===== src/rtl/bec_pkg.sv =====
// Shared constants and state encoding for the BEC core result/load datapaths.
package bec_pkg;

  localparam int BEC_DATA_W    = 163;
  localparam int BEC_WORD_W    = 32;
  localparam int BEC_NUM_WORDS = (BEC_DATA_W + BEC_WORD_W - 1) / BEC_WORD_W;
  localparam int BEC_IDX_W     = $clog2(BEC_NUM_WORDS);
  localparam int BEC_STATUS_W  = 4;

  typedef enum logic {
    IDLE = 1'b0,
    SEND = 1'b1
  } bec_state_e;

endpackage


===== src/rtl/bec_word_mux.sv =====
// Selects word idx_i (LSW first) from the wide result, zero-padding the top word.
// Purely combinational; out-of-range indices return zero.
module bec_word_mux
  import bec_pkg::*;
#(
  parameter int  DATA_W    = BEC_DATA_W,
  parameter int  WORD_W    = BEC_WORD_W,
  localparam int NUM_WORDS = (DATA_W + WORD_W - 1) / WORD_W,
  localparam int IDX_W     = $clog2(NUM_WORDS)
) (
  input  logic [DATA_W-1:0] shadow_i,
  input  logic [IDX_W-1:0]  idx_i,
  output logic [WORD_W-1:0] word_o
);

  localparam int PAD_W = NUM_WORDS * WORD_W;

  logic [PAD_W-1:0] padded;

  assign padded = PAD_W'(shadow_i);

  always_comb begin
    word_o = '0;
    for (int i = 0; i < NUM_WORDS; i++) begin
      if (idx_i == IDX_W'(i)) begin
        word_o = padded[i*WORD_W +: WORD_W];
      end
    end
  end

endmodule


===== src/rtl/bec_result_unloader.sv =====
// Shadows the BEC core result on each done rise and streams it as WORD_W words, LSW first.
// First word valid 1 cycle after the rise; words hold while m_ready_i is low; a rise mid-frame is dropped and flagged.
module bec_result_unloader
  import bec_pkg::*;
#(
  parameter int  DATA_W    = BEC_DATA_W,
  parameter int  WORD_W    = BEC_WORD_W,
  localparam int NUM_WORDS = (DATA_W + WORD_W - 1) / WORD_W,
  localparam int IDX_W     = $clog2(NUM_WORDS)
) (
  input  logic                    clk,
  input  logic                    rst_n,
  input  logic                    done_i,
  input  logic [DATA_W-1:0]       data_i,
  input  logic [BEC_STATUS_W-1:0] status_i,
  input  logic                    abort_i,
  input  logic                    ovf_clr_i,
  output logic                    m_valid_o,
  input  logic                    m_ready_i,
  output logic [WORD_W-1:0]       m_data_o,
  output logic [IDX_W-1:0]        m_idx_o,
  output logic                    m_last_o,
  output logic [BEC_STATUS_W-1:0] status_o,
  output logic                    busy_o,
  output logic                    overrun_o,
  output logic [7:0]              frames_o
);

  localparam logic [IDX_W-1:0] LAST_IDX = IDX_W'(NUM_WORDS - 1);

  bec_state_e              state_q, state_d;
  logic [IDX_W-1:0]        idx_q, idx_d;
  logic [DATA_W-1:0]       shadow_q, shadow_d;
  logic [BEC_STATUS_W-1:0] status_q, status_d;
  logic [7:0]              frames_q, frames_d;
  logic                    ovf_q, ovf_d;
  logic                    done_q;

  logic              rise;
  logic              sending;
  logic              hs;
  logic              last_hs;
  logic              capture;
  logic              ovf_set;
  logic [WORD_W-1:0] mux_word;

  assign rise    = done_i & ~done_q;
  assign sending = (state_q == SEND);
  assign hs      = sending & m_ready_i;
  assign last_hs = hs & (idx_q == LAST_IDX);
  // A new result is taken whenever the shadow is free by the end of this cycle.
  assign capture = rise & (~sending | abort_i | last_hs);
  assign ovf_set = rise & sending & ~abort_i & ~last_hs;

  always_ff @(posedge clk or negedge rst_n) begin
    if (!rst_n) begin
      state_q  <= IDLE;
      idx_q    <= '0;
      shadow_q <= '0;
      status_q <= '0;
      frames_q <= '0;
      ovf_q    <= 1'b0;
      done_q   <= 1'b0;
    end else begin
      state_q  <= state_d;
      idx_q    <= idx_d;
      shadow_q <= shadow_d;
      status_q <= status_d;
      frames_q <= frames_d;
      ovf_q    <= ovf_d;
      done_q   <= done_i;
    end
  end

  always_comb begin
    state_d  = state_q;
    idx_d    = idx_q;
    shadow_d = shadow_q;
    status_d = status_q;
    frames_d = frames_q;

    case (state_q)
      IDLE: ;
      SEND: begin
        if (abort_i) begin
          state_d = IDLE;
          idx_d   = '0;
        end else if (last_hs) begin
          state_d  = IDLE;
          idx_d    = '0;
          frames_d = frames_q + 8'd1;
        end else if (hs) begin
          idx_d = idx_q + IDX_W'(1);
        end
      end
      default: state_d = IDLE;
    endcase

    if (capture) begin
      state_d  = SEND;
      idx_d    = '0;
      shadow_d = data_i;
      status_d = status_i;
    end
  end

  // Set beats clear so an overrun landing on the clear pulse is not lost.
  assign ovf_d = ovf_set | (ovf_q & ~ovf_clr_i);

  bec_word_mux #(
    .DATA_W (DATA_W),
    .WORD_W (WORD_W)
  ) u_word_mux (
    .shadow_i (shadow_q),
    .idx_i    (idx_q),
    .word_o   (mux_word)
  );

  assign m_valid_o = sending;
  assign busy_o    = sending;
  assign m_data_o  = sending ? mux_word : '0;
  assign m_idx_o   = idx_q;
  assign m_last_o  = sending & (idx_q == LAST_IDX);
  assign status_o  = status_q;
  assign overrun_o = ovf_q;
  assign frames_o  = frames_q;

endmodule


===== config.mk =====
export PLATFORM = asap7
export DESIGN_NAME = bec_result_unloader
export DESIGN_NICKNAME = d
export VERILOG_FILES = /design/src/rtl/bec_pkg.sv /design/src/rtl/bec_word_mux.sv /design/src/rtl/bec_result_unloader.sv
export SDC_FILE = /design/constraint.sdc
export NUM_CORES = 1
export LEC_CHECK = 0
export BUFFER_PORTS_ARGS = -buffer_cell BUFx2_ASAP7_75t_R
export CAP_MARGIN = 20
export CELL_PAD_IN_SITES_DETAIL_PLACEMENT = 0
export CELL_PAD_IN_SITES_GLOBAL_PLACEMENT = 1
export CORE_MARGIN = 2.5
export CORE_UTILIZATION = 45
export CORNER = TC
export CTS_CLUSTER_DIAMETER = 50
export DETAILED_ROUTE_END_ITERATION = 10
export PLACE_DENSITY_LB_ADDON = 0.1
export SLEW_MARGIN = 20
export SYNTH_ARGS = -nofsm -noshare
export SYNTH_HDL_FRONTEND = slang
export SYNTH_SLANG_ARGS = --single-unit

===== constraint.sdc =====
# times in ps, capacitances in fF
create_clock -name clk -period 715 [get_ports clk]
set_input_delay 0 -clock clk [delete_from_list [all_inputs] [get_ports clk]]
set_output_delay 0 -clock clk [all_outputs]
set_load 10 [all_outputs]

===== asap7_excerpts/config.mk =====
# Excerpt of asap7/config.mk
# A value set with ?= is a default, which the design's own settings replace.
export DONT_USE_CELLS          = *x1p*_ASAP7* *xp*_ASAP7*
export DONT_USE_CELLS          += SDF* ICG*
export MIN_ROUTING_LAYER       ?= M2
export MIN_CLK_ROUTING_LAYER   ?= M4
export MAX_ROUTING_LAYER       ?= M7

===== asap7_excerpts/tech.lef =====
# Excerpt of asap7/lef/asap7_tech_1x_201209.lef
LAYER M1
  TYPE ROUTING ;
  DIRECTION VERTICAL ;
  PITCH 0.036 ;
  WIDTH 0.018 ;
END M1
LAYER M2
  TYPE ROUTING ;
  DIRECTION HORIZONTAL ;
  WIDTH 0.018 ;
  PITCH 0.045 0.036 ;
END M2
LAYER M3
  TYPE ROUTING ;
  DIRECTION VERTICAL ;
  PITCH 0.036 ;
  WIDTH 0.018 ;
END M3
LAYER M4
  TYPE ROUTING ;
  DIRECTION HORIZONTAL ;
  PITCH 0.048 ;
  WIDTH 0.024 ;
END M4
LAYER M5
  TYPE ROUTING ;
  DIRECTION VERTICAL ;
  PITCH 0.048 ;
  WIDTH 0.024 ;
END M5
LAYER M6
  TYPE ROUTING ;
  DIRECTION HORIZONTAL ;
  PITCH 0.064 ;
  WIDTH 0.032 ;
END M6
LAYER M7
  TYPE ROUTING ;
  DIRECTION VERTICAL ;
  PITCH 0.064 ;
  WIDTH 0.032 ;
  TYPE ROUTING ;
  DIRECTION VERTICAL ;
END M7
# Excerpt of asap7/lef/asap7sc7p5t_28_R_1x_220121a.lef
SITE asap7sc7p5t
  CLASS CORE ;
  SIZE 0.054 BY 0.270 ;
END asap7sc7p5t

===== asap7_excerpts/setRC.tcl =====
# Excerpt of asap7/setRC.tcl
# Resistance in kohm and capacitance in fF, per um of wire. Final timing uses extracted values instead.
set_layer_rc -layer M2 -resistance 4.62311E-02 -capacitance 1.84542E-01
set_layer_rc -layer M3 -resistance 3.63251E-02 -capacitance 1.53955E-01
set_layer_rc -layer M4 -resistance 2.03083E-02 -capacitance 1.89434E-01
set_layer_rc -layer M5 -resistance 1.93005E-02 -capacitance 1.71593E-01
set_layer_rc -layer M6 -resistance 1.18619E-02 -capacitance 1.76146E-01
set_layer_rc -layer M7 -resistance 1.25311E-02 -capacitance 1.47030E-01
set_wire_rc -signal -resistance 3.23151E-02 -capacitance 1.73323E-01
set_wire_rc -clock -resistance 5.13971E-02 -capacitance 1.44549E-01

===== asap7_excerpts/cells.lib =====
/* An excerpt, not the whole library; the values are those that the flow read. It holds, for a
   selection of cell families, the type with the most total area after synthesis of the first run.
   Some cells of the worst setup path after synthesis of the first run are included. Delay tables
   are given for some arcs of that path, cut to the rows and columns near its slews and loads. Of an
   arc's conditions, only those that set its delay on the path are kept. Units and nominal
   conditions, the same in each file, are given once. Other cells, attributes and tables are
   omitted. */
/* asap7/lib/NLDM/asap7sc7p5t_AO_RVT_TT_nldm_211120.lib.gz */
library (asap7sc7p5t_AO_RVT_TT_nldm_211120) {
  delay_model : table_lookup;
  capacitive_load_unit (1,ff);
  leakage_power_unit : "1pW";
  time_unit : "1ps";
  voltage_unit : "1V";
  nom_temperature : 25;
  nom_voltage : 0.7;
  operating_conditions (PVT_0P7V_25C) {
    process : 1;
    temperature : 25;
    voltage : 0.7;
  }
  cell (AOI21x1_ASAP7_75t_R) {
    area : 0.11664;
    leakage_power () {
      value : 126.959;
    }
    pin (Y) {
      direction : output;
      function : "(!A1 * !B) + (!A2 * !B)";
    }
    pin (A1) {
      direction : input;
      capacitance : 1.11252;
      rise_capacitance : 1.09883;
      fall_capacitance : 1.11252;
    }
    pin (A2) {
      direction : input;
      capacitance : 0.963289;
      rise_capacitance : 0.963289;
      fall_capacitance : 0.962465;
    }
    pin (B) {
      direction : input;
      capacitance : 1.13437;
      rise_capacitance : 1.13437;
      fall_capacitance : 1.1324;
    }
  }
}
/* asap7/lib/NLDM/asap7sc7p5t_INVBUF_RVT_TT_nldm_220122.lib.gz */
library (asap7sc7p5t_INVBUF_RVT_TT_nldm_211120) {
  lu_table_template (delay_template_7x7_x1) {
    variable_1 : input_net_transition;
    variable_2 : total_output_net_capacitance;
  }
  cell (BUFx2_ASAP7_75t_R) {
    area : 0.0729;
    leakage_power () {
      value : 136.426;
    }
    pin (Y) {
      direction : output;
      function : "A";
    }
    pin (A) {
      direction : input;
      capacitance : 0.534279;
      rise_capacitance : 0.534279;
      fall_capacitance : 0.53423;
    }
  }
  cell (BUFx3_ASAP7_75t_R) {
    area : 0.08748;
    pin (Y) {
      direction : output;
      function : "A";
      timing () {
        related_pin : "A";
        timing_sense : positive_unate;
        timing_type : combinational;
        cell_fall (delay_template_7x7_x1) {
          index_1 ("10, 20, 40, 80");
          index_2 ("2.88, 5.76, 11.52, 23.04");
          values ( \
            "20.5664, 24.3236, 30.9962, 43.6936", \
            "24.2364, 27.9728, 34.4761, 47.1618", \
            "30.5576, 34.4179, 41.1153, 53.6814", \
            "39.3076, 43.3931, 50.3196, 63.009" \
          );
        }
      }
    }
    pin (A) {
      direction : input;
      capacitance : 0.62959;
      rise_capacitance : 0.62959;
      fall_capacitance : 0.629566;
    }
  }
  cell (INVx1_ASAP7_75t_R) {
    area : 0.04374;
    pin (Y) {
      direction : output;
      function : "!A";
      timing () {
        related_pin : "A";
        timing_sense : negative_unate;
        timing_type : combinational;
        cell_rise (delay_template_7x7_x1) {
          index_1 ("5, 10, 20");
          index_2 ("11.52, 23.04");
          values ( \
            "49.6911, 95.0852", \
            "51.4415, 96.774", \
            "55.0418, 100.506" \
          );
        }
      }
    }
    pin (A) {
      direction : input;
      capacitance : 0.619928;
      rise_capacitance : 0.619928;
      fall_capacitance : 0.619647;
    }
  }
}
/* asap7/lib/NLDM/asap7sc7p5t_OA_RVT_TT_nldm_211120.lib.gz */
library (asap7sc7p5t_OA_RVT_TT_nldm_211120) {
  lu_table_template (delay_template_7x7_x1) {
    variable_1 : input_net_transition;
    variable_2 : total_output_net_capacitance;
  }
  cell (OAI22x1_ASAP7_75t_R) {
    area : 0.1458;
    leakage_power () {
      value : 175.944;
    }
    pin (Y) {
      direction : output;
      function : "(!A1 * !A2) + (!B1 * !B2)";
      timing () {
        related_pin : "B2";
        timing_sense : negative_unate;
        timing_type : combinational;
        when : "(A1 * A2 * !B1)";
        cell_rise (delay_template_7x7_x1) {
          index_1 ("20, 40, 80");
          index_2 ("5.76, 11.52");
          values ( \
            "36.6555, 59.0206", \
            "43.4451, 65.5019", \
            "56.3287, 79.2469" \
          );
        }
      }
    }
    pin (A1) {
      direction : input;
      capacitance : 1.07027;
      rise_capacitance : 1.05422;
      fall_capacitance : 1.07027;
    }
    pin (A2) {
      direction : input;
      capacitance : 1.2082;
      rise_capacitance : 1.2082;
      fall_capacitance : 1.20629;
    }
    pin (B1) {
      direction : input;
      capacitance : 0.978748;
      rise_capacitance : 0.977069;
      fall_capacitance : 0.978748;
    }
    pin (B2) {
      direction : input;
      capacitance : 1.12179;
      rise_capacitance : 1.12179;
      fall_capacitance : 1.1063;
    }
  }
}
/* asap7/lib/NLDM/asap7sc7p5t_SEQ_RVT_TT_nldm_220123.lib */
library (asap7sc7p5t_SEQ_RVT_TT_nldm_220123) {
  lu_table_template (delay_template_7x7) {
    variable_1 : input_net_transition;
    variable_2 : total_output_net_capacitance;
  }
  cell (DFFASRHQNx1_ASAP7_75t_R) {
    area : 0.37908;
    leakage_power () {
      value : 288.555;
    }
    pin (QN) {
      direction : output;
      function : "IQN";
      timing () {
        related_pin : "CLK";
        timing_sense : non_unate;
        timing_type : rising_edge;
        cell_fall (delay_template_7x7) {
          index_1 ("5, 10, 20");
          index_2 ("1.44, 2.88, 5.76");
          values ( \
            "58.133, 67.2161, 80.6453", \
            "59.8579, 68.9454, 82.3745", \
            "63.2169, 72.3062, 85.7377" \
          );
        }
      }
    }
    pin (CLK) {
      direction : input;
      capacitance : 0.462899;
      rise_capacitance : 0.462899;
      fall_capacitance : 0.461096;
    }
    pin (D) {
      direction : input;
      capacitance : 0.561679;
      rise_capacitance : 0.561679;
      fall_capacitance : 0.558755;
    }
    pin (RESETN) {
      direction : input;
      capacitance : 0.73979;
      rise_capacitance : 0.73979;
      fall_capacitance : 0.737324;
    }
    pin (SETN) {
      direction : input;
      capacitance : 1.07945;
      rise_capacitance : 1.07724;
      fall_capacitance : 1.07945;
    }
    ff (IQN,IQNN) {
      clear : "!SETN";
      clocked_on : "CLK";
      next_state : "!D";
      preset : "!RESETN";
    }
  }
}
/* asap7/lib/NLDM/asap7sc7p5t_SIMPLE_RVT_TT_nldm_211120.lib.gz */
library (asap7sc7p5t_SIMPLE_RVT_TT_nldm_211120) {
  lu_table_template (delay_template_7x7_x1) {
    variable_1 : input_net_transition;
    variable_2 : total_output_net_capacitance;
  }
  cell (AND3x1_ASAP7_75t_R) {
    area : 0.08748;
    leakage_power () {
      value : 100.76;
    }
    pin (Y) {
      direction : output;
      function : "(A * B * C)";
    }
    pin (A) {
      direction : input;
      capacitance : 0.589755;
      rise_capacitance : 0.589102;
      fall_capacitance : 0.589755;
    }
    pin (B) {
      direction : input;
      capacitance : 0.553015;
      rise_capacitance : 0.553015;
      fall_capacitance : 0.541101;
    }
    pin (C) {
      direction : input;
      capacitance : 0.55229;
      rise_capacitance : 0.55229;
      fall_capacitance : 0.539277;
    }
  }
  cell (NAND2x1_ASAP7_75t_R) {
    area : 0.08748;
    pin (Y) {
      direction : output;
      function : "(!A) + (!B)";
      timing () {
        related_pin : "A";
        timing_sense : negative_unate;
        timing_type : combinational;
        cell_fall (delay_template_7x7_x1) {
          index_1 ("80, 160");
          index_2 ("0.72, 1.44, 2.88");
          values ( \
            "16.2852, 20.5129, 27.1652", \
            "19.0939, 25.0875, 34.4201" \
          );
        }
      }
    }
    pin (A) {
      direction : input;
      capacitance : 0.990183;
      rise_capacitance : 0.990183;
      fall_capacitance : 0.953971;
    }
    pin (B) {
      direction : input;
      capacitance : 0.990331;
      rise_capacitance : 0.988843;
      fall_capacitance : 0.990331;
    }
  }
}

; After elaboration in Yosys (flattened, before gate mapping)
; Index checks and enable logic that the tools add are counted.
[classes]
addsub = 2
eq_ne = 5
mux = 16
n_bitwise = 17
reduce_logical = 5
[ops]
columns = op, n
row1 = $mux W32, 7
row2 = $mux W3, 5
row3 = $and A1 B1 Y1, 9
row4 = $add A8 B1 Y8 const B, 1
row5 = $eq A3 B2 Y1 const B, 2
row6 = $eq A3 B3 Y1 const B, 2
row7 = $not A1 Y1, 5
row8 = $mux W1, 4
row9 = $reduce_bool A4 Y1, 1
row10 = $add A3 B1 Y3 const B, 1
row11 = $eq A3 B1 Y1 const B, 1
row12 = $logic_not A3 Y1, 1
row13 = $or A1 B1 Y1, 3
row14 = $reduce_and A3 Y1, 1
row15 = $reduce_and A2 Y1, 1
row16 = $reduce_bool A2 Y1, 1
[totals]
ff_bits = 181
in_bits = 173
out_inout_bits = 51
wordCells = 52

; Logic depth before layout (Yosys ltp)
; Gate-level depths: netlist of the first run.
[depth]
ltp_word = 8
depth_mapped = 7
depth_no_buf = 4

; Modules after synthesis
; A second synthesis of the first run with hierarchy kept.
[hier_totals]
hier_cells = 1023
area_unflattened_um2 = 139.793
[modules_own_cells]
columns = module, n_inst, cells_each, area_each_um2, seq_area_each_um2
row1 = bec_result_unloader, 1, 832, 120.081, 68.613
row2 = bec_word_mux, 1, 191, 19.712, 0.000

; Worst setup path before layout of the first run
; Ideal clock, no wire load.
[synth_timing]
kind = register -> output
from = register state_q (netlist: busy_o)
to = output m_data_o[21]
arrival_time_ps = 302.7
required_time_ps = 715.0
path_slack_ps = 412.3
stages_incl_launch_ff = 7
path_buffers = 3
path_cell_list = DFFASRHQNx1 BUFx3 INVx1 NAND2x1 BUFx3 BUFx3 OAI22x1
[synth_via]
elab_chain_len = 1
[synth_rtl]
columns = element, line_no
row1 = from (decl), bec_result_unloader.sv:31  ; bec_state_e state_q, state_d;
row2 = from (signal assigned), bec_result_unloader.sv:65  ; state_q <= state_d;
row3 = $mux W32, bec_result_unloader.sv:121  ; assign m_data_o = sending ? mux_word : '0;
row4 = to (decl), bec_result_unloader.sv:20  ; output logic [WORD_W-1:0] m_data_o,
; No other way between the ends.

; Worst setup path after layout of the first run
[layout_timing]
from = register state_q (netlist: busy_o)
to = output m_data_o[30]
; Same word-level chain as after synthesis.

; Cells and area after synthesis of the first run, for the excerpt's cell types
[synth_cells_by_type]
columns = cell_type, n, area_um2
row1 = DFFASRHQNx1, 181, 68.613
row2 = AOI21x1, 132, 15.396
row3 = AND3x1, 69, 6.036
row4 = OAI22x1, 32, 4.666
row5 = BUFx2, 57, 4.155
row6 = INVx1, 81, 3.543
row7 = NAND2x1, 36, 3.149
row8 = BUFx3, 17, 1.487
row9 = other types (24), 291, 29.670
row10 = total, 896, 136.717

; Slew, load and delay along the worst setup path after synthesis of the first run
; Ideal clock, no wire load.
[synth_launch]
kind = register -> output
launch_clk_at_ps = 0.0
[synth_arcs]
columns = cell_type, arc, edge_in_out, input_slew_ps, load_cap_fF, arc_delay_ps
row1 = DFFASRHQNx1, CLK to QN, rise to fall, 0.0, 1.63, 57.6
row2 = BUFx3, A to Y, fall to fall, 29.1, 5.98, 31.2
row3 = INVx1, A to Y, fall to rise, 18.3, 14.21, 65.0
row4 = NAND2x1, A to Y, rise to fall, 125.8, 1.16, 21.1
row5 = BUFx3, A to Y, fall to fall, 24.6, 10.59, 35.0
row6 = BUFx3, A to Y, fall to fall, 28.1, 11.06, 36.7
row7 = OAI22x1, B2 to Y, fall to rise, 29.2, 10.00, 56.1
[synth_capture]
arrival_time_ps = 302.7
required_time_ps = 715.0
path_slack_ps = 412.3

==> impl_results.md, run 1 <==
* Power Total at around 900 uW
* Final hold viol count at 92
* Synth area leaders: DFFASRHQNx1 (50%), AOI21x1 (11%), AO21x1 (10%)
* Cell mode on critical path: BUFx3
* Num CTS Buffers at 17
* All-layer global routing usage at 0.0934
* Slew margin rel. at 0.323
* Synth top area share at 0.502
* Chip Width at about 22 um
* Non-Filler Instances at 2004
* Critical path depth at 6
* Crit path capture type: output pin
* Total of max-cap violations at 0
* Core area at ~300 um^2
* Violated checks: negative hold slack
* Top Metal Used: M5
* Insertion delay to the later sink of the worst-skew pair at just under 90 ps
* ANT nets after route at 0
* CP Data Required Time at between 700 and 800 ps
* Gpl congestion at 0.549
* Switching power total at 320 uW
* Clock transition at path regs at 17 ps
* Leak Pwr at 0.155 uW
* Most common library cells after synthesis: DFFASRHQNx1 (181), AO21x1 (160), AOI21x1 (132), INVx1 (81), AND3x1 (69)
* Logic pwr share at 0.373
* Fmax at 1960 MHz
* Final WL at 4310 um
* Setup TNS at 0 ps
* Root buffer cell: BUFx4
* Clk network pwr share at 0.267
* Final Net Count at ~2000
* Final core utilization at 0.713
* Final HPWL DP at 2670 um
* Minimum clock period at between 500 and 600 ps
* IO buf count at 223
* Clock sinks at 181
* Critical Path End: m_data_o[30]
* Critical Path Source: busy_o
* Main synth FF type: DFFASRHQNx1
* Wirelength per Cell at 2.15 um
* Area leader, netlist: DFFASRHQNx1
* CP startpoint kind: flop
* DRC at 0
* Switching Fraction at 0.349
* Pint at around 600 uW
* M4 WL at 542 um
* First-pass GRT wire length at 5950 um
* Share of layout cells above drive strength 1 at 0.523
* Tightest Hold Check Type: in -> reg
* CTS tree: built
* RSZ-0062 raised after global routing: false
* Number of global-route vias before repair at about 10000
* Slowest cell on the critical path: DFFASRHQNx1
* Seq pwr share at 0.360
* Worst VDD drop at 0.00172 V
* Cells after DPL at 1353
* Yosys Warn Count at 1
* Row cnt at 63
* Avg Vias per Cell at 6.51
* Sequential fraction of the synthesis area at 0.502
* Crit share post-route at 0.713
* Initial Util at 0.462
* Synth Instances at 896
* DRT M2 WL at 1520 um
* Max-slew violation count at 0
* Worst-margin pin slew at 217 ps
* Boundary Pins at roughly 220
* Worst-case clock skew at 5.60 ps
* Grt total ovfl at 0
* Synthesized flop and latch total at 181
* Post-CTS setup buffers at 0
* DR iter-0 viols at 324
* Unique cell type count in the Yosys netlist at 32
* Mapped cell area at 137 um^2
* Critical path arrival at 510 ps
* Async set-reset flop share out of synthesis at 1.00
* H-Tree Depth at 4
* FF-to-FF End: shadow_q[85]
* P&R area growth vs syn at 54.2%
* Status: finished with violations
* DRT Pass-1 Iters at 4
* Largest net degree at the start of global routing at 170
* Worst hold slack at -16.6 ps
* DR WL M3 at 1990 um
* Count leader, synth: DFFASRHQNx1
* Critical path type: reg -> out
* Setup-failing EPs final at 0
* Die H at 22.4 um
* Worst R2R Start: busy_o
* Worst r2r path cells at 9
* Max stage delay on crit path at 98 ps
* CP top delay family: buffers and inverters
* Worst path cell trace: BUFx3 > INVx1 > NAND2x1 > BUFx3 > OAI22x1 > BUFx2
* Die ar. at 503 um^2
* Power per cell area at ~4400 mW/mm^2
* Buf+Inv Stages, Crit Path at 4
* Clock buffer depth at 2
* Flop2flop setup slack at 240 ps
* N_diodes at 0
* Critical-path maximum fanout at 29
* Avg Cell Area, Syn at 0.153 um^2
* Total number of vias at around 13000
[worst min path at each step]
stage	cells past startpoint	slack [ps]	startpoint	to
detailed placement	1	9	done_i	done_q
global placement	1	9	done_i	done_q
CTS	2	-68	data_i[134]	shadow_q[134]
finish	5	-17	data_i[150]	shadow_q[150]
floorplan	0	-21	rst_n	busy_o
global route	5	-22	data_i[150]	shadow_q[150]
[flip-flops by register name (all words and copies together) (netlist names)]
signal and flops:
shadow_q 163, frames_o 8, status_o 4, m_idx_o 3
busy_o 1, done_q 1, overrun_o 1
[power by group through the flow]
| stage | Clock (uW) | Combinational, uW | Sequential [uW] |
|---|---|---|---|
| 6_report | 244 | 342 | 330 |
| 3_3_place_gp | 0 | 246 | 335 |
| 4_1_cts | 246 | 292 | 330 |
| 2_1_floorplan | 0 | 198 | 332 |
| 5_1_grt | 254 | 358 | 333 |
| 3_5_place_dp | 0 | 247 | 335 |
[timing repair]
| action | 4_1_cts | 5_1_grt |
|---|---|---|
| hold buffers | 280 | 335 |
| endpoints found under the setup margin | 0 | 0 |
| endpoints found under the hold margin | 244 | 183 |
[cells by family after synthesis]
| family | Yosys count | share of synthesized area |
|---|---|---|
| compound gates | 406 | 0.325 |
| xor+xnor | 8 | 0.00938 |
| flops | 181 | 0.502 |
| simple gates | 135 | 0.0885 |
| buf+inv | 165 | 0.0750 |
| other cells | 1 | 0.000320 |
[metal layers]
| metal | GRT usage | vias to the layer above |
|---|---|---|
| M7 | 0 | - |
| M6 | 0 | 0 |
| M5 | 0.0480 | 0 |
| M4 | 0.0425 | 159 |
| M3 | 0.160 | 946 |
| M2 | 0.214 | 7053 |
| M1 | - | 4891 |
[tightest hold or removal path, delay by kind of cell]
kind	cells	cell delay, ps
buffers and inverters	4	66
AO/OA/AOI/OAI	1	19
[final cells by class]
class / count / area (um^2)
Clock buffer: 26 / 4.53
Tap cell: 126 / 3.67
Timing Repair Buffer: 854 / 64.2
Multi-Input combinational cell: 549 / 57.8
Inverter: 81 / 3.54
Clock inverter: 6 / 0.510
Tie cell: 181 / 7.92
Fill cell: 1551 / 85.0
Sequential cell: 181 / 68.6
[cell usage in the layout, fill, tap and decap left out, types with 29 or more instances in the layout]
cell         synthesis  final
INVx1               81     81
OA211x2             34     34
NAND2x1             36     36
AND3x1              69     69
AO21x1             160    160
BUFx2               57    840
OAI22x1             32     32
OA22x2              29     29
TIEHIx1              1    181
DFFASRHQNx1        181    181
AOI21x1            132    132
[per-stage QoR]
stage	setup slack (ps)	hold slack [ps]	cell area [um^2]
2_1_floorplan	412	-21.2	145
3_3_place_gp	285	8.76	159
3_5_place_dp	281	9.00	159
4_1_cts	215	-68.2	185
5_1_grt	185	-22.3	211
6_report	205	-16.6	211
No activity file was read; power rests on OpenSTA's default activity.
==> inputs of run 2 (changes only) <==
--- a/config.mk
+++ b/config.mk
@@ -10,7 +10,7 @@
 export CELL_PAD_IN_SITES_DETAIL_PLACEMENT = 0
 export CELL_PAD_IN_SITES_GLOBAL_PLACEMENT = 1
 export CORE_MARGIN = 2.5
-export CORE_UTILIZATION = 45
+export CORE_UTILIZATION = 41
 export CORNER = TC
 export CTS_CLUSTER_DIAMETER = 50
 export DETAILED_ROUTE_END_ITERATION = 10
==> constraint.sdc (replaced) <==
# times in ps, capacitances in fF
create_clock -name clk -period 440 [get_ports clk]
set_input_delay 0 -clock clk [delete_from_list [all_inputs] [get_ports clk]]
set_output_delay 0 -clock clk [all_outputs]
set_load 10 [all_outputs]
==> impl_results.md, run 2 (synthesized netlist as in run 1, its figures left out) <==
* Status: finished with violations
* Violated checks: negative hold slack
* Fmax at 2430 MHz
* Final WL at 4280 um (-0.72%)
* Clk network pwr share at 0.270 (+0.003)
* Die H at 23.3 um (+3.7%)
* Final HPWL DP at 2730 um (+2.5%)
* Minimum clock period at 412 ps
* Pint at 977 uW (+64%)
* Insertion delay to the later sink of the worst-skew pair at 87 ps (about the same)
* CP Data Required Time at 440 ps (-275 ps)
* Multi-input gate area at 57.9 um^2 (+0.10%)
* Area post-placement at 160 um^2 (+0.62%)
* Power per cell area at 7060 mW/mm^2 (+62%)
* Critical-path maximum fanout at 29 (unchanged)
* Seq pwr share at 0.362 (+0.002)
* Avg Vias per Cell at 6.46 (-0.82%)
* Largest net degree at the start of global routing at 98 (-42%)
* Final hold viol count at 89 (-3.3%)
* RSZ-0062 raised after global routing: false
* CTS tree: built
* ANT nets after route at 0 (unchanged)
* Switching power total at 512 uW (+60%)
* Share of layout cells above drive strength 1 at 0.524 (+0.00101)
* Max reg flops at 163 (unchanged)
* Tightest Hold Check Type: in -> reg
* Logic pwr share at 0.369 (-0.004)
* Total of max-cap violations at 0 (unchanged)
* Clock buffer depth at 2 (unchanged)
* Most frequent cells in the layout: BUFx2 (840), DFFASRHQNx1 (181), TIEHIx1 (181), AO21x1 (160), AOI21x1 (132)
* Die ar. at 541 um^2 (+7.5%)
* Cells after DPL at 1365 (+0.89%)
* Gpl congestion at 0.551 (+0.36%)
* Grt total ovfl at 0 (unchanged)
* Chip Width at 23.3 um (+3.7%)
* Boundary Pins at 224 (unchanged)
* CP startpoint kind: flop
* Initial Util at 0.422 (-0.0406)
* First-pass GRT wire length at 6020 um (+1.2%)
* All-layer global routing usage at 0.0892 (-0.00423)
* Commonest non-fill, non-tap cell in the layout: BUFx2
* Total number of vias at 13000 (-0.33%)
* Worst hold slack at -18.5 ps (-1.94 ps)
* Clock transition at path regs at 18 ps (about the same)
* Worst-case clock skew at 5.58 ps (-0.0189 ps)
* Clock sinks at 181 (unchanged)
* Final Net Count at 2043 (+0.25%)
* P&R area growth vs syn at 54.2% (about the same)
* Worst-margin pin slew at 224 ps (+7.64 ps)
* Wirelength per Cell at 2.13 um (-1.2%)
* H-Tree Depth at 4 (unchanged)
* Reg with most FFs: shadow_q
* Final design area excluding fillers at 211 um^2 (about the same)
* Worst VDD drop at 0.00347 V (+100%)
* Switching Fraction at 0.344 (-0.00465)
* Number of global-route vias before repair at 10300 (+1.6%)
* Max-slew violation count at 0 (unchanged)
* Non-Filler Instances at 2014 (+0.50%)
* Root buffer cell: BUFx4
* Reg area at 68.6 um^2 (unchanged)
* Critical path arrival at 412 ps (-98 ps)
* Critical path type: reg -> out
* Core area at 324 um^2 (+9.6%)
* Setup-failing EPs final at 0 (unchanged)
* Crit path capture type: output pin
* Setup TNS at 0 ps (unchanged)
* Filler cells at 1853 (+19%)
* Post-CTS setup buffers at 0 (unchanged)
* Slew margin rel. at 0.299 (-0.0239)
* DR iter-0 viols at 326 (+0.62%)
* Num CTS Buffers at 17 (unchanged)
* Crit share post-route at 0.937
* N_diodes at 0 (unchanged)
* Row cnt at 66 (+4.8%)
* IO buf count at 223 (unchanged)
* DRT Pass-1 Iters at 4 (unchanged)
* Leak Pwr at 0.154 uW (-0.54%)
* DRC at 0 (unchanged)
-- run 2: timing repair --
action	CTS	global route
endpoints found under the hold margin	237	178
endpoints found under the setup margin	0	30
hold buffers	281	336
-- run 2: per-layer routing --
layer	global-route usage	up-vias	routed length (um)	share of wire
M1	-	4900	-	-
M2	0.209	7105	1560	0.37
M3	0.158	846	1990	0.47
M4	0.0415	155	516	0.12
M5	0.0326	0	206	0.048
M6	0	0	0	0
M7	0	-	0	0
-- run 2: through the flow --
stage | total power [uW] | setup WS [ps] | utilization
6_report | 1490 | 27.8 | 0.650
5_1_grt | 1540 | 4.18 | 0.650
3_3_place_gp | 946 | 99.9 | 0.494
3_5_place_dp | 948 | 95.3 | 0.494
2_1_floorplan | 860 | 137 | -
4_1_cts | 1420 | 6.90 | 0.573
-- run 2: layout make-up --
class                      count  share of cell area
sequential                   181               0.325
multi-input combinational    549               0.274
timing repair buffer         859               0.303
clock inverter                 6             0.00221
tie                          181              0.0376
clock buffer                  25              0.0221
inverter                      81              0.0168
tap                          132              0.0183
-- run 2: power by group through the flow --
stage          logic [uW]  clock network (uW)  registers (uW)
2_1_floorplan         321                   0             539
3_3_place_gp          399                   0             547
3_5_place_dp          401                   0             547
4_1_cts               473                 405             538
5_1_grt               575                 421             543
6_report              549                 401             539
-- run 2: worst paths after layout --
| check | startpoint | end | slack [ps] | depth (start not counted) |
|---|---|---|---|---|
| min reg2reg | done_q | busy_o | 73 | 2 |
| max in group asynchronous | rst_n | shadow_q[54] | 343 | 7 |
| min | data_i[12] | shadow_q[12] | -19 | 5 |
| min in group asynchronous | rst_n | shadow_q[66] | 7 | 6 |
| max | m_idx_o[2] | m_data_o[11] | 28 | 5 |
| max reg2reg | busy_o | shadow_q[84] | 34 | 8 |
-- run 2: critical path: stages, from the launching register on --
cell and delay [ps]:
DFFASRHQNx1 100, INVx1 46, OR2x4 67, OA22x2 42
OAI22x1 15, BUFx2 43
==> inputs of run 3 (changes only) <==
--- a/config.mk
+++ b/config.mk
@@ -5,15 +5,15 @@
 export SDC_FILE = /design/constraint.sdc
 export NUM_CORES = 1
 export LEC_CHECK = 0
-export BUFFER_PORTS_ARGS = -buffer_cell BUFx2_ASAP7_75t_R
 export CAP_MARGIN = 20
 export CELL_PAD_IN_SITES_DETAIL_PLACEMENT = 0
 export CELL_PAD_IN_SITES_GLOBAL_PLACEMENT = 1
 export CORE_MARGIN = 2.5
-export CORE_UTILIZATION = 41
+export CORE_UTILIZATION = 45
 export CORNER = TC
 export CTS_CLUSTER_DIAMETER = 50
 export DETAILED_ROUTE_END_ITERATION = 10
+export DONT_BUFFER_PORTS = 1
 export PLACE_DENSITY_LB_ADDON = 0.1
 export SLEW_MARGIN = 20
 export SYNTH_ARGS = -nofsm -noshare
==> impl_results.md, run 3 (synthesized netlist as in run 1, its figures left out) <==
* Max reg flops at 163 (unchanged)
* Slew margin rel. at 0.255 (-0.0435)
* CP Data Required Time at 520 ps (+80 ps)
* Hold Path Cell Cnt at 3 (-2)
* N_diodes at 0 (unchanged)
* Num CTS Buffers at 17 (unchanged)
* Final hold viol count at 188 (+110%)
* All-layer global routing usage at 0.0954 (+0.00619)
* Final core utilization at 0.652 (+0.00215)
* Multi-input gate area at 57.9 um^2 (+0.10%)
* M3 Usage GRT at 0.156 (-0.00164)
* Final Net Count at 1767 (-14%)
* Worst-case clock skew at 5.45 ps (-0.126 ps)
* Critical path arrival at 495 ps (+83 ps)
* DR iter-0 viols at 495 (+52%)
* Max-slew violation count at 0 (unchanged)
* Final design area excluding fillers at 193 um^2 (-8.5%)
* Crit path capture type: flop
* Insertion delay to the later sink of the worst-skew pair at 87 ps (about the same)
* Status: finished with violations
* RSZ-0062 raised after global routing: false
* Tightest Hold Check Type: in -> reg
* DRT Pass-1 Iters at 4 (unchanged)
* Clock buffer depth at 2 (unchanged)
* Critical path type: reg -> reg
* Cells after DPL at 1167 (-15%)
* Power per cell area at 7710 mW/mm^2 (+9.2%)
* First-pass GRT wire length at 5920 um (-1.7%)
* Reg with most FFs: shadow_q
* M2 track demand over resource at 0.225 (+0.0159)
* Setup-failing EPs final at 0 (unchanged)
* Setup TNS at 0 ps (unchanged)
* Non-Filler Instances at 1731 (-14%)
* CP startpoint kind: flop
* Grt total ovfl at 0 (unchanged)
* Reg area at 68.6 um^2 (unchanged)
* Commonest non-fill, non-tap cell in the layout: BUFx2
* Avg Vias per Cell at 6.97 (+7.9%)
* H-Tree Depth at 4 (unchanged)
* Root buffer cell: BUFx4
* Total number of vias at 12100 (-7.2%)
* Worst r2r path cells at 8 (unchanged)
* Crit share post-route at 0.944 (+0.00687)
* ANT nets after route at 0 (unchanged)
* Boundary Pins at 224 (unchanged)
* Chip Width at 22.4 um (-3.6%)
* Share of layout cells above drive strength 1 at 0.443 (-0.0815)
* Fmax at 2410 MHz (-0.73%)
* Minimum clock period at 415 ps (+3.02 ps)
* Worst VDD drop at 0.00382 V (+10%)
* DRC at 0 (unchanged)
* Row cnt at 63 (-4.5%)
* Total of max-cap violations at 0 (unchanged)
* Final WL at 4330 um (+1.1%)
* Initial Util at 0.462 (+0.0406)
* Number of global-route vias before repair at 9423 (-8.8%)
* Gpl congestion at 0.553 (+0.27%)
* CTS tree: built
* Clock transition at path regs at 17 ps (about the same)
* Filler cells at 1574 (-15%)
* Largest net degree at the start of global routing at 182 (+86%)
* Violated checks: negative hold slack
* Area post-placement at 148 um^2 (-7.6%)
* Clock sinks at 181 (unchanged)
* Final HPWL DP at 2830 um (+3.5%)
* Most frequent cells in the layout: BUFx2 (533), DFFASRHQNx1 (181), TIEHIx1 (181), AO21x1 (160), AOI21x1 (132)
* GRT busiest layer: M2
* Core area at 296 um^2 (-8.8%)
* IO buf count at 0 (-100%)
* Wirelength per Cell at 2.50 um (+18%)
* Die H at 22.4 um (-3.6%)
* Worst hold slack at -50.2 ps (-31.7 ps)
* GR Util M4 at 0.0504 (+0.00896)
* Leak Pwr at 0.141 uW (-8.4%)
* Critical-path maximum fanout at 105 (+260%)
* Worst-margin pin slew at 238 ps (+13.9 ps)
* Die ar. at 503 um^2 (-7.0%)
* P&R area growth vs syn at 41.1%
-- run 3: layout make-up --
type | count | share of cell area
tap | 126 | 0.0190
multi-input combinational | 549 | 0.300
timing repair buffer | 583 | 0.240
tie | 181 | 0.0410
inverter | 81 | 0.0184
sequential | 181 | 0.356
clock inverter | 5 | 0.00249
clock buffer | 25 | 0.0234
-- run 3: routing by layer --
layer,up-vias,routed length (um),part of all wire
M1,4347,-,-
M2,6635,1600,0.37
M3,928,1870,0.43
M4,154,610,0.14
M5,0,245,0.057
M6,0,0,0
M7,-,0,0
-- run 3: report_power, final --
part	internal, uW	switching, uW	total (uW)	leakage, uW
sequential	487	50.3	537	0.0307
clock	213	182	395	0.00715
combinational	269	286	555	0.103
-- run 3: path summary, 6_finish.rpt --
path                            endpoint  slack (ps)        start
max                         shadow_q[16]          25   m_idx_o[0]
min                        shadow_q[119]         -50  data_i[119]
max reg2reg                 shadow_q[16]          25   m_idx_o[0]
min reg2reg                       busy_o          75       done_q
max in group asynchronous  shadow_q[144]         296        rst_n
min in group asynchronous    shadow_q[7]         -20        rst_n
-- run 3: per-stage QoR --
step | power (uW) | setup slack, ps
after floorplan | 860 | 137
after global placement | 931 | 89.3
after detailed placement | 933 | 89.1
after CTS | 1410 | 9.66
after global routing | 1530 | 10.8
final | 1490 | 24.8
-- run 3: timing repair --
action | 4_1_cts | 5_1_grt
hold endpoints to repair | 362 | 226
endpoints found under the setup margin | 8 | 12
setup buffers | 0 | 0
hold buffers | 240 | 292
-- run 3: critical path, stage by stage, from the launching register on --
cell and delay [ps]:
DFFASRHQNx1 95, OR2x2 45, OAI21x1 31, BUFx6f 74
AOI21x1 25, AO21x1 28, BUFx2 20, BUFx2 18
BUFx2 18
